--- config.mk ---
export PLATFORM = asap7
export DESIGN_NAME = perm_out_ser
export DESIGN_NICKNAME = d
export VERILOG_FILES = /design/src/rtl/perm_out_ser.sv
export SDC_FILE = /design/constraint.sdc
export NUM_CORES = 1
export LEC_CHECK = 0
export BUFFER_PORTS_ARGS = -buffer_cell BUFx2_ASAP7_75t_R
export CELL_PAD_IN_SITES_DETAIL_PLACEMENT = 0
export CELL_PAD_IN_SITES_GLOBAL_PLACEMENT = 1
export CORE_ASPECT_RATIO = 1.1
export CORE_UTILIZATION = 50
export CORNER = BC
export CTS_CLUSTER_SIZE = 25
export DETAILED_ROUTE_END_ITERATION = 8
export PLACE_DENSITY = 0.91
export SLEW_MARGIN = 5
export SYNTH_ARGS = -nofsm -noshare
export SYNTH_HDL_FRONTEND = slang
export SYNTH_SLANG_ARGS = --single-unit
--- constraint.sdc ---
# times in ps, capacitances in fF
create_clock -name clk -period 240 [get_ports clk]
set_input_delay 24 -clock clk [delete_from_list [all_inputs] [get_ports clk]]
set_output_delay 24 -clock clk [all_outputs]
set_load 1 [all_outputs]
--- src/rtl/perm_out_ser.sv ---
// perm_out_ser: buffers 64-bit lane words in a small FIFO and serializes them
// as a framed byte stream. Each frame is a header byte (ctl=1) followed by
// 8 bytes per word, LSB first (ctl=0). Between frames the idle token
// (ctl=1, data=0) is driven. Words arriving without a frame start, or frame
// starts arriving mid-frame, raise a one-cycle frame_err pulse.
module perm_out_ser #(
    parameter int         DEPTH    = 4,
    parameter int         WORDS    = 25,
    parameter logic [7:0] RESP_HDR = 8'h04
) (
    input  logic        clk,
    input  logic        reset,
    input  logic        pushin,
    input  logic        firstin,
    input  logic [63:0] din,
    output logic        stopin,
    output logic        out_ctl,
    output logic [7:0]  out_data,
    input  logic        out_stop,
    output logic        frame_err
);

    localparam int PW  = (DEPTH > 1) ? $clog2(DEPTH) : 1;
    localparam int CW  = PW + 1;
    localparam int WCW = (WORDS > 1) ? $clog2(WORDS) : 1;

    typedef enum logic [1:0] {
        IDLE,
        HDR,
        DATA
    } state_t;

    typedef struct packed {
        logic        first;
        logic [63:0] word;
    } entry_t;

    // ------------------------------------------------------------------
    // Word FIFO
    // ------------------------------------------------------------------
    entry_t        mem [DEPTH];
    logic [PW-1:0] wr_ptr;
    logic [PW-1:0] rd_ptr;
    logic [CW-1:0] count;
    logic [CW-1:0] count_d;
    logic          push;
    logic          pop;
    logic          fifo_empty;
    entry_t        head;

    // A word is taken only while the registered full flag is low, so a
    // pop on a full cycle frees a slot that is refilled one edge later.
    assign push       = pushin && !stopin;
    assign fifo_empty = (count == '0);
    assign head       = mem[rd_ptr];

    // Next occupancy from this cycle's push/pop pair.
    // NOTE: combinational blocks assign every output a default first, so no path leaves a signal unassigned and no latch is inferred.
    always_comb begin
        count_d = count;
        if (push && !pop) begin
            count_d = count + CW'(1);
        end else if (!push && pop) begin
            count_d = count - CW'(1);
        end
    end

    // Pointer, occupancy and registered full flag.
    // NOTE: state is updated with non-blocking assignments so every flop samples values from before the edge.
    always_ff @(posedge clk) begin
        if (reset) begin
            wr_ptr <= '0;
            rd_ptr <= '0;
            count  <= '0;
            stopin <= 1'b0;
        end else begin
            if (push) begin
                wr_ptr <= wr_ptr + PW'(1);
            end
            if (pop) begin
                rd_ptr <= rd_ptr + PW'(1);
            end
            count  <= count_d;
            stopin <= (count_d == CW'(DEPTH));
        end
    end

    // Storage write; contents are only ever read behind a valid count.
    // NOTE: the storage array has no reset; clearing pointers and count is enough to make it empty.
    always_ff @(posedge clk) begin
        if (push) begin
            mem[wr_ptr] <= '{first: firstin, word: din};
        end
    end

    // ------------------------------------------------------------------
    // Serializer FSM
    // ------------------------------------------------------------------
    state_t         state;
    state_t         state_d;
    logic [2:0]     byte_idx;
    logic [2:0]     byte_idx_d;
    logic [WCW-1:0] word_cnt;
    logic [WCW-1:0] word_cnt_d;
    logic [WCW-1:0] word_cnt_inc;
    logic [63:0]    shreg;
    logic [63:0]    shreg_d;
    logic           out_ctl_d;
    logic [7:0]     out_data_d;
    logic           frame_err_d;

    assign word_cnt_inc = (word_cnt == WCW'(WORDS - 1)) ? '0 : word_cnt + WCW'(1);

    // Next state, pop request and next output values; out_stop freezes all.
    always_comb begin
        state_d     = state;
        byte_idx_d  = byte_idx;
        word_cnt_d  = word_cnt;
        shreg_d     = shreg;
        out_ctl_d   = out_ctl;
        out_data_d  = out_data;
        frame_err_d = 1'b0;
        pop         = 1'b0;
        if (!out_stop) begin
            unique case (state)
                IDLE: begin
                    out_ctl_d  = 1'b1;
                    out_data_d = 8'h00;
                    if (!fifo_empty) begin
                        pop        = 1'b1;
                        shreg_d    = head.word;
                        byte_idx_d = 3'd0;
                        if (head.first) begin
                            // A frame start while a frame is open resyncs.
                            frame_err_d = (word_cnt != '0);
                            state_d     = HDR;
                        end else if (word_cnt != '0) begin
                            state_d = DATA;
                        end else begin
                            // Continuation word with no open frame: drop it.
                            frame_err_d = 1'b1;
                        end
                    end
                end
                HDR: begin
                    out_ctl_d  = 1'b1;
                    out_data_d = RESP_HDR;
                    word_cnt_d = '0;
                    state_d    = DATA;
                end
                DATA: begin
                    out_ctl_d  = 1'b0;
                    out_data_d = shreg[7:0];
                    shreg_d    = {8'h00, shreg[63:8]};
                    byte_idx_d = byte_idx + 3'd1;
                    if (byte_idx == 3'd7) begin
                        word_cnt_d = word_cnt_inc;
                        if (!fifo_empty) begin
                            // Chain the next word with no idle gap.
                            pop        = 1'b1;
                            shreg_d    = head.word;
                            byte_idx_d = 3'd0;
                            if (head.first) begin
                                frame_err_d = (word_cnt_inc != '0);
                                state_d     = HDR;
                            end else if (word_cnt_inc == '0) begin
                                frame_err_d = 1'b1;
                                state_d     = IDLE;
                            end
                        end else begin
                            state_d = IDLE;
                        end
                    end
                end
                default: begin
                    state_d = IDLE;
                end
            endcase
        end
    end

    // FSM and output registers; reset discards any partial frame.
    always_ff @(posedge clk) begin
        if (reset) begin
            state     <= IDLE;
            byte_idx  <= 3'd0;
            word_cnt  <= '0;
            shreg     <= '0;
            out_ctl   <= 1'b1;
            out_data  <= 8'h00;
            frame_err <= 1'b0;
        end else begin
            state     <= state_d;
            byte_idx  <= byte_idx_d;
            word_cnt  <= word_cnt_d;
            shreg     <= shreg_d;
            out_ctl   <= out_ctl_d;
            out_data  <= out_data_d;
            frame_err <= frame_err_d;
        end
    end

endmodule

==> impl_metrics.py, run 1 <==
metrics = {
    "run_status": {
        "status": "finished clean",
    },
    "clock_network": {
        "cts_made_buffers": 19,
        "clk_pin_slew_worst_paths_ps": 14,
        "cts_tree": "done",
        "clock_latency_ps": 70,
        "clock_sinks": 354,
        "cts_buffer_depth": 3,
        "ctsHtreeMaxLevel": 1,
        "post-cts-setup-buffer-count": 0,
        "cts_root_buf": "BUFx8",
    },
    "global_routing": {
        "grt_usage": 0.0957,
        "grt_max_degree": 68,
        "first_global_vias": 15000,
        "grt_overflow": 0,
        "grt_pass1_wl_um": 7190,
    },
    "synth": {
        "syn_area_per_cell_sq_um": 0.133,
        "syn_inst": 1760,
        "ys_warn_count": 1,
        "synth_comb_area_leader": "compound AO/OA/AOI/OAI gates",
        "synth_adder_area_share": 0,
        "ys_seq_area_frac": 0.442,
        "synth_compound_area_frac": 0.295,
        "yosys.cell_types.count": 35,
        "syn_nets": 1829,
        "ys.flop_type": "DFFHQNx1",
        "synthSimpleGateAreaFrac": 0.181,
        "synth_area_sq_um": 234,
        "synth_xor_area_frac": 0.00275,
        "synthArstFlopShare": 0,
        "ys_ff_latch": 354,
    },
    "timing": {
        "whs_ps": 2.78,
        "slew_viol_final": 0,
        "rsz0062_at_grt": "no",
        "setup_viol": 0,
        "tns_ps": 0,
        "skew_ps": 8.02,
        "fmax_mhz": 4280,
        "slew_headroom": 0.472,
        "layout_setup_ws_ps": 6.42,
        "tightest_slew_ps": 169,
        "hold_violations": 0,
        "fin_crit_sh": 0.973,
        "min_period_ps": 234,
    },
    "placement": {
        "placed_cells": 1912,
        "dpl_cell_area_sq_um": 239,
        "dpl.hpwl_um": 2810,
        "io_buffers": 79,
        "pre_cts_ws_ps": 22.5,
        "gp_congestion": 0.567,
    },
    "die": {
        "dieHeight_um": 24.7,
        "ios": 80,
        "core-area_sq_um": 461,
        "start_util": 0.507,
        "die_area_sq_um": 558,
        "die_w_um": 22.6,
        "rows": 83,
    },
    "layout": {
        "layout_common_cells": "352 x DFFHQNx1, 343 x BUFx2, 276 x NOR2x1",
        "area_delta_synth_final_pct": 13.9,
        "diodes": 0,
        "fin_cells": 2207,
        "drive_gt1_frac": 0.335,
        "final_common_cell": "DFFHQNx1",
        "layout.nets": 2098,
        "final_cell_area_sq_um": 266,
        "n_fill_cell": 2340,
    },
    "detailed_routing": {
        "vias_per_cell": 7.12,
        "routed_wl_um": 4450,
        "drc": 0,
        "detailroute.via_count": 15700,
        "drtPass1Iterations": 4,
        "drtIter0Drc": 454,
        "wl_per_cell_um": 2.02,
        "ant_nets": 0,
    },
    "critical_path": {
        "crit_required_ps": 294,
        "path_class": "flip-flop to flip-flop",
        "start_kind": "flip-flop",
        "worst_ep_arrival_time_ps": 288,
        "end_kind": "flip-flop",
        "crit_fanout": 39,
    },
    "hold_path": {
        "hold_class": "input port to flip-flop",
    },
    "power_and_ir_drop": {
        "irDropWorstVdd_v": 0.0133,
        "total_leakage_power_nw": 155,
        "power_density_nw_per_um2": 29800,
    },
    "flow_run": {
        "drv_cap": 0,
    },
}
==> worst max-delay path, cell delays in order (launching register included) <==
cell and delay, ps:
DFFHQNx2 55, NAND3x2 23, AO211x2 32, BUFx6f 22, OAI21x1 16, OA211x2 30, AOI211x1 11
==> routing by layer <==
layer / share of wire / routed length (um) / track usage / vias up
M1: - / - / - / 6479
M2: 0.40 / 1760 / 0.221 / 8592
M3: 0.52 / 2320 / 0.211 / 568
M4: 0.059 / 264 / 0.0128 / 77
M5: 0.024 / 105 / 0.0165 / 0
M6: 0 / 0 / 0 / 0
M7: 0 / 0 / 0 / -
==> registers in the layout, indices dropped and copies added (netlist names), named ones only <==
name and flops:
state 2, mem 260, stopin 1, count 3, wr_ptr 2, word_cnt 5, shreg 64, out_ctl 1
rd_ptr 2, frame_err 1, byte_idx 3, out_data 8
==> metrics by stage <==
step	utilization	total power, mW
2_1_floorplan	-	5.91
3_3_place_gp	0.519	6.11
3_5_place_dp	0.519	6.14
4_1_cts	0.577	7.95
5_1_grt	0.577	8.17
6_report	0.577	7.94
==> cell type report <==
type	count	area, sq um	area share
Multi-Input combinational cell	1103	112	0.423
Sequential cell	354	103	0.388
Timing Repair Buffer	392	31.0	0.117
Clock buffer	28	7.09	0.0266
Inverter	159	6.98	0.0262
Tap cell	166	4.84	0.0182
Clock inverter	5	0.481	0.00181
==> worst paths after layout <==
check	from	end	slack, ps	depth (start not counted)
worst min register to register	shreg[46]	shreg[46]	40	1
worst min-delay path	reset	flip-flop	3	3
worst max register to register	count[2]	shreg[41]	6	6
worst max-delay path	count[2]	shreg[41]	6	6
==> power breakdown <==
part           leakage [nW]  switching (mW)  internal, mW
Combinational          92.8           0.961          1.39
Clock                  7.31           0.784         0.835
Sequential             55.3           0.539          3.43
==> logic make-up after synthesis <==
logic type,count (synthesis)
compound gates,624
simple gates,475
flops,354
buf+inv,303
xor+xnor,4
==> cells in the mapped netlist (14+ instances only) <==
library cell | count | area [sq um]
NOR2x1 | 276 | 24.1
INVx1 | 157 | 6.87
OA211x2 | 187 | 21.8
OAI21x1 | 59 | 6.88
BUFx2 | 131 | 9.55
NAND2x1 | 134 | 11.7
AND2x2 | 15 | 1.31
AND3x1 | 14 | 1.22
OA21x2 | 32 | 3.27
DFFHQNx1 | 354 | 103
AO21x1 | 265 | 23.2
AOI211x1 | 61 | 10.7
==> repair_timing <==
item,CTS,global route
hold buffers,262,0
endpoints found under the setup margin,0,3
gates resized for setup,0,1
hold endpoints to repair,269,0
No activity file was read; power rests on OpenSTA's default activity.
==> run 2, diff against run 1 <==
CORE_UTILIZATION = 51   (was 50)
CTS_BUF_LIST = BUFx8_ASAP7_75t_R   (was default)
PLACE_DENSITY = 0.92   (was 0.91)
==> run 2 against run 1 <==
  * The flow now finishes with violations (setup timing)
  * Clock-buffer cell count rose by 26
  * Cell count is 1.1% higher
  * Register-to-register slack lost 9 ps
  * Highest routed layer unchanged
  * Flip-flop and latch count unchanged
  * Global-route usage up 0.23 points
  * Critical endpoint is now shreg[17]
  * Maximum frequency shrank 3.9%
==> impl_metrics.py, run 2 (synthesis gave the netlist of run 1 again) <==
metrics = {
    "layout": {
        "regMostFlops": "mem",
        "largest_register_ffs": 260,
        "ff_latch_area_sq_um": 103,
        "largestRegisters": "mem x260, shreg x64, out_data x8",
        "area_delta_synth_final_pct": 14.9,
        "fin_cells": 2231,
        "drive_gt1_frac": 0.335,
        "final_common_cell": "DFFHQNx1",
        "final_cell_area_sq_um": 268,
        "layout.nets": 2106,
        "diodes": 0,
        "layout_common_cells": "353 x DFFHQNx1, 321 x BUFx2, 276 x NOR2x1",
        "multi_input_area_sq_um": 112,
        "n_fill_cell": 2253,
    },
    "clock_network": {
        "clock_latency_ps": 64,
        "cts_root_buf": "BUFx8",
        "ctsHtreeMaxLevel": 2,
        "cts_made_buffers": 41,
        "cts_buffer_depth": 3,
        "cts_tree": "done",
        "clock_sinks": 354,
        "clk_pin_slew_worst_paths_ps": 12,
    },
    "detailed_routing": {
        "vias_per_cell": 7.10,
        "ant_nets": 0,
        "wl_per_cell_um": 1.99,
        "drtPass1Iterations": 4,
        "drc": 0,
        "drtIter0Drc": 419,
        "routed_wl_um": 4440,
        "detailroute.via_count": 15900,
    },
    "hold_path": {
        "min_from": "din[54]",
        "hold_class": "input port to flip-flop",
    },
    "power_and_ir_drop": {
        "irDropWorstVdd_v": 0.00925,
        "total_leakage_power_nw": 158,
        "power_density_nw_per_um2": 30200,
    },
    "critical_path": {
        "end_kind": "flip-flop",
        "r2r-end": "shreg[17]",
        "path_buf_inv": 1,
        "crit_fanout": 78,
        "crit_chain": "BUFx24, NAND2x1, OA211x2, OAI21x1, OA211x2, AOI211x1",
        "critPathTopFamily": "compound AO/OA/AOI/OAI gates",
        "ff2ff_path_depth": 6,
        "critical_path_depth": 6,
        "start_kind": "flip-flop",
        "path_class": "flip-flop to flip-flop",
        "crit_required_ps": 289,
        "rrSetupSlack_ps": -3,
        "cp_common_cell": "OA211x2",
        "crit_path_max_incr_delay_ps": 60,
        "endpoint": "shreg[17]",
        "worst_ep_arrival_time_ps": 292,
        "crit_slowest_cell": "DFFHQNx3",
    },
    "global_routing": {
        "grt_pass1_wl_um": 7170,
        "first_global_vias": 15000,
        "grt_max_degree": 79,
        "grt_usage": 0.0980,
        "grt_overflow": 0,
    },
    "timing": {
        "rsz0062_at_grt": "no",
        "min_period_ps": 243,
        "slew_headroom": 0.589,
        "fin_crit_sh": 1.01,
        "fmax_mhz": 4110,
        "skew_ps": 4.32,
        "setup_viol": 3,
        "slew_viol_final": 0,
        "hold_violations": 0,
        "layout_setup_ws_ps": -3.06,
        "tightest_slew_ps": 132,
    },
    "die": {
        "core-area_sq_um": 451,
        "start_util": 0.518,
        "ios": 80,
        "dieHeight_um": 24.5,
        "rows": 82,
        "die_w_um": 22.4,
        "die_area_sq_um": 548,
    },
    "run_status": {
        "status": "complete, but fails checks",
        "violations": "setup timing",
    },
    "placement": {
        "io_buffers": 79,
        "dpl.hpwl_um": 2830,
        "dpl_cell_area_sq_um": 240,
        "placed_cells": 1916,
        "gp_congestion": 0.553,
    },
    "flow_run": {
        "drv_cap": 0,
    },
}
[run 2: cell count changes in the layout (fill, tap and decap cells not counted), sizes merged]
cell	delta
BUF	+12
INV	+14
[run 2: where the power goes]
| part | internal (mW) | switching, mW | leakage (nW) | total (mW) |
|---|---|---|---|---|
| Clock | 1.03 | 0.785 | 8.59 | 1.81 |
| Sequential | 3.44 | 0.533 | 55.3 | 3.97 |
| Combinational | 1.37 | 0.962 | 94.4 | 2.33 |
[run 2: area by class of cell]
cell class	count	area share
Multi-Input combinational cell	1103	0.419
Sequential cell	354	0.385
Timing Repair Buffer	378	0.114
Clock buffer	54	0.0352
Inverter	159	0.0260
Tap cell	164	0.0178
Clock inverter	19	0.00331
[run 2: stage by stage]
| step | hold slack, ps | utilization | power, mW | setup TNS, ps | setup slack, ps |
|---|---|---|---|---|---|
| floorplan | 27.6 | - | 5.91 | 0 | 36.4 |
| global placement | 39.3 | 0.534 | 6.11 | 0 | 34.9 |
| detailed placement | 39.2 | 0.534 | 6.15 | 0 | 33.8 |
| CTS | 0.0102 | 0.595 | 8.13 | 0 | 26.0 |
| global route | 0.0864 | 0.596 | 8.37 | 0 | 4.59 |
| finish | 3.00 | 0.596 | 8.12 | -4.95 | -3.06 |
[run 2: what timing repair did]
item                      CTS  global route
gates resized for setup     0             0
hold buffers              239             3
hold endpoints to repair  264             6
setup buffers               0             0
[run 2: routing by layer]
layer / GRT usage / vias to the layer above / routed length (um)
M1: - / 6513 / -
M7: 0 / - / 0
M3: 0.213 / 661 / 2270
M6: 0 / 0 / 0
M4: 0.0193 / 105 / 309
M5: 0.0185 / 0 / 101
M2: 0.222 / 8572 / 1760
[run 2: worst min-delay path by stage]
stage                 endpoint  slack (ps)  cells after the start
finish              mem[0][54]           3                      4
global route        mem[0][54]        0.09                      4
CTS                 mem[0][54]        0.01                      4
detailed placement    shreg[8]          39                      1
global placement     shreg[43]          39                      1
floorplan           mem[3][59]          28                      1
[run 2: worst reg2reg max path, stage by stage, from the launching register on]
cell      delay [ps]
DFFHQNx3          60
BUFx24            31
NAND2x1           63
OA211x2           23
OAI21x1           10
OA211x2           30
AOI211x1          11
==> run 3, diff against run 2 <==
HOLD_SLACK_MARGIN = 8.0   (was default)
MAX_ROUTING_LAYER = M5   (was default)
==> run 3 against run 2 <==
  * Design area up 0.79%
  * Non-clock buffer count up 24
  * Clock skew up 0.54 ps
  * Register-to-register slack worse by 6 ps
  * Cell count up 0.94%
  * Critical endpoint is now shreg[18]
  * Sequential share of layout area down 0.28 points
  * Largest cell class unchanged
  * The run still ends with setup timing unresolved
  * Critical path depth unchanged
  * Critical path type unchanged
  * Largest power group unchanged
==> impl_metrics.py, run 3 (synthesis gave the netlist of run 1 again) <==
metrics = {
    "critical_path": {
        "start_kind": "flip-flop",
        "crit_slowest_cell": "DFFHQNx2",
        "path_class": "flip-flop to flip-flop",
        "ff2ff_path_depth": 6,
        "crit_path_max_incr_delay_ps": 48,
        "crit_chain": "NOR3x1, AO211x2, BUFx24, OAI21x1, OA211x2, AOI211x1",
        "worst_ep_arrival_time_ps": 297,
        "crit_required_ps": 288,
        "end_kind": "flip-flop",
        "crit_fanout": 51,
    },
    "clock_network": {
        "cts_buffer_depth": 3,
        "clock_latency_ps": 65,
        "ctsHtreeMaxLevel": 2,
        "cts_made_buffers": 41,
        "cts_tree": "done",
        "clk_pin_slew_worst_paths_ps": 12,
        "cts_root_buf": "BUFx8",
        "clock_sinks": 354,
    },
    "power_and_ir_drop": {
        "irDropWorstVdd_v": 0.0108,
        "total_leakage_power_nw": 161,
        "power_density_nw_per_um2": 30100,
    },
    "hold_path": {
        "hold_class": "input port to flip-flop",
        "whs_path_depth": 5,
    },
    "die": {
        "core-area_sq_um": 451,
        "dieHeight_um": 24.5,
        "rows": 82,
        "die_area_sq_um": 548,
        "die_w_um": 22.4,
        "start_util": 0.518,
        "ios": 80,
    },
    "layout": {
        "largestRegisters": "mem x260, shreg x64, out_data x8",
        "final_common_cell": "DFFHQNx1",
        "fin_cells": 2252,
        "final_cell_area_sq_um": 271,
        "largest_register_ffs": 260,
        "layout.nets": 2130,
        "area_delta_synth_final_pct": 15.8,
        "diodes": 0,
        "drive_gt1_frac": 0.345,
        "layout_common_cells": "350 x DFFHQNx1, 347 x BUFx2, 276 x NOR2x1",
        "fin_util": 0.600,
        "regMostFlops": "mem",
        "n_fill_cell": 2231,
    },
    "detailed_routing": {
        "top_layer_used": "M5",
        "detailroute.via_count": 16100,
        "wl_m3_um": 2370,
        "wl_m2_um": 1810,
        "drtPass1Iterations": 4,
        "vias_per_cell": 7.16,
        "ant_nets": 0,
        "m4_length_um": 331,
        "wl_per_cell_um": 2.05,
        "drc": 0,
        "drtIter0Drc": 473,
        "routed_wl_um": 4620,
    },
    "timing": {
        "skew_ps": 4.86,
        "rsz0062_at_grt": "no",
        "min_period_ps": 249,
        "fin_crit_sh": 1.04,
        "setup_viol": 13,
        "whs_ps": 12.4,
        "tightest_slew_ps": 150,
        "slew_headroom": 0.531,
        "fmax_mhz": 4010,
        "layout_setup_ws_ps": -9.16,
        "slew_viol_final": 0,
        "hold_violations": 0,
    },
    "placement": {
        "dpl_cell_area_sq_um": 240,
        "placed_cells": 1906,
        "gp_congestion": 0.600,
        "io_buffers": 79,
        "dpl.hpwl_um": 2750,
    },
    "run_status": {
        "violations": "setup timing",
        "status": "complete, but fails checks",
    },
    "global_routing": {
        "grt_usage": 0.132,
        "grt_overflow": 0,
        "grt_pass1_wl_um": 7420,
        "first_global_vias": 15400,
        "grt_max_degree": 113,
    },
    "flow_run": {
        "drv_cap": 0,
    },
}
[run 3: area by class of cell]
class	count	area, sq um	share of cell area
inverters	159	6.98	0.0258
well taps	164	4.78	0.0177
clock inverters	17	0.889	0.00329
repair buffers	402	32.9	0.122
flip-flops and latches	354	103	0.382
multi-input cells	1103	112	0.416
clock buffers	53	9.27	0.0343
[run 3: through the flow]
step / TNS [ps] / setup slack (ps) / power (mW)
after floorplan: 0 / 36.4 / 5.91
after global placement: 0 / 24.4 / 6.11
after detailed placement: 0 / 22.0 / 6.15
after CTS: 0 / 13.8 / 8.14
after global routing: 0 / 6.80 / 8.40
final: -57.6 / -9.16 / 8.15
[run 3: power by group]
group	internal [mW]	switching, mW
sequential	3.44	0.538
combinational	1.40	0.971
clock	1.01	0.795
total	5.85	2.30
[run 3: path summary, 6_finish.rpt]
kind	startpoint	slack, ps	endpoint
hold reg to reg	shreg[32]	40	shreg[32]
setup reg to reg	byte_idx[0]	-9	shreg[18]
setup / recovery	byte_idx[0]	-9	shreg[18]
hold / removal	din[62]	12	mem[0][62]
[run 3: metal layers]
| metal | up-vias | GRT usage |
|---|---|---|
| M7 | - | - |
| M6 | 0 | - |
| M5 | 0 | 0.0189 |
| M4 | 110 | 0.0197 |
| M3 | 708 | 0.221 |
| M2 | 8750 | 0.230 |
| M1 | 6558 | - |
[run 3: what timing repair did]
| action | 4_1_cts | 5_1_grt |
|---|---|---|
| setup buffers | 0 | 8 |
| hold endpoints to repair | 270 | 3 |
| setup endpoints to repair | 0 | 41 |
| resized for setup | 0 | 3 |
| hold buffers | 266 | 2 |
[run 3: critical path: cells and delay by family, from the launching register on]
kind                   cells  cell delay [ps]
AND/OR/NAND/NOR            1               18
buffers and inverters      1               23
flip-flops                 1               48
AO/OA/AOI/OAI              4               97
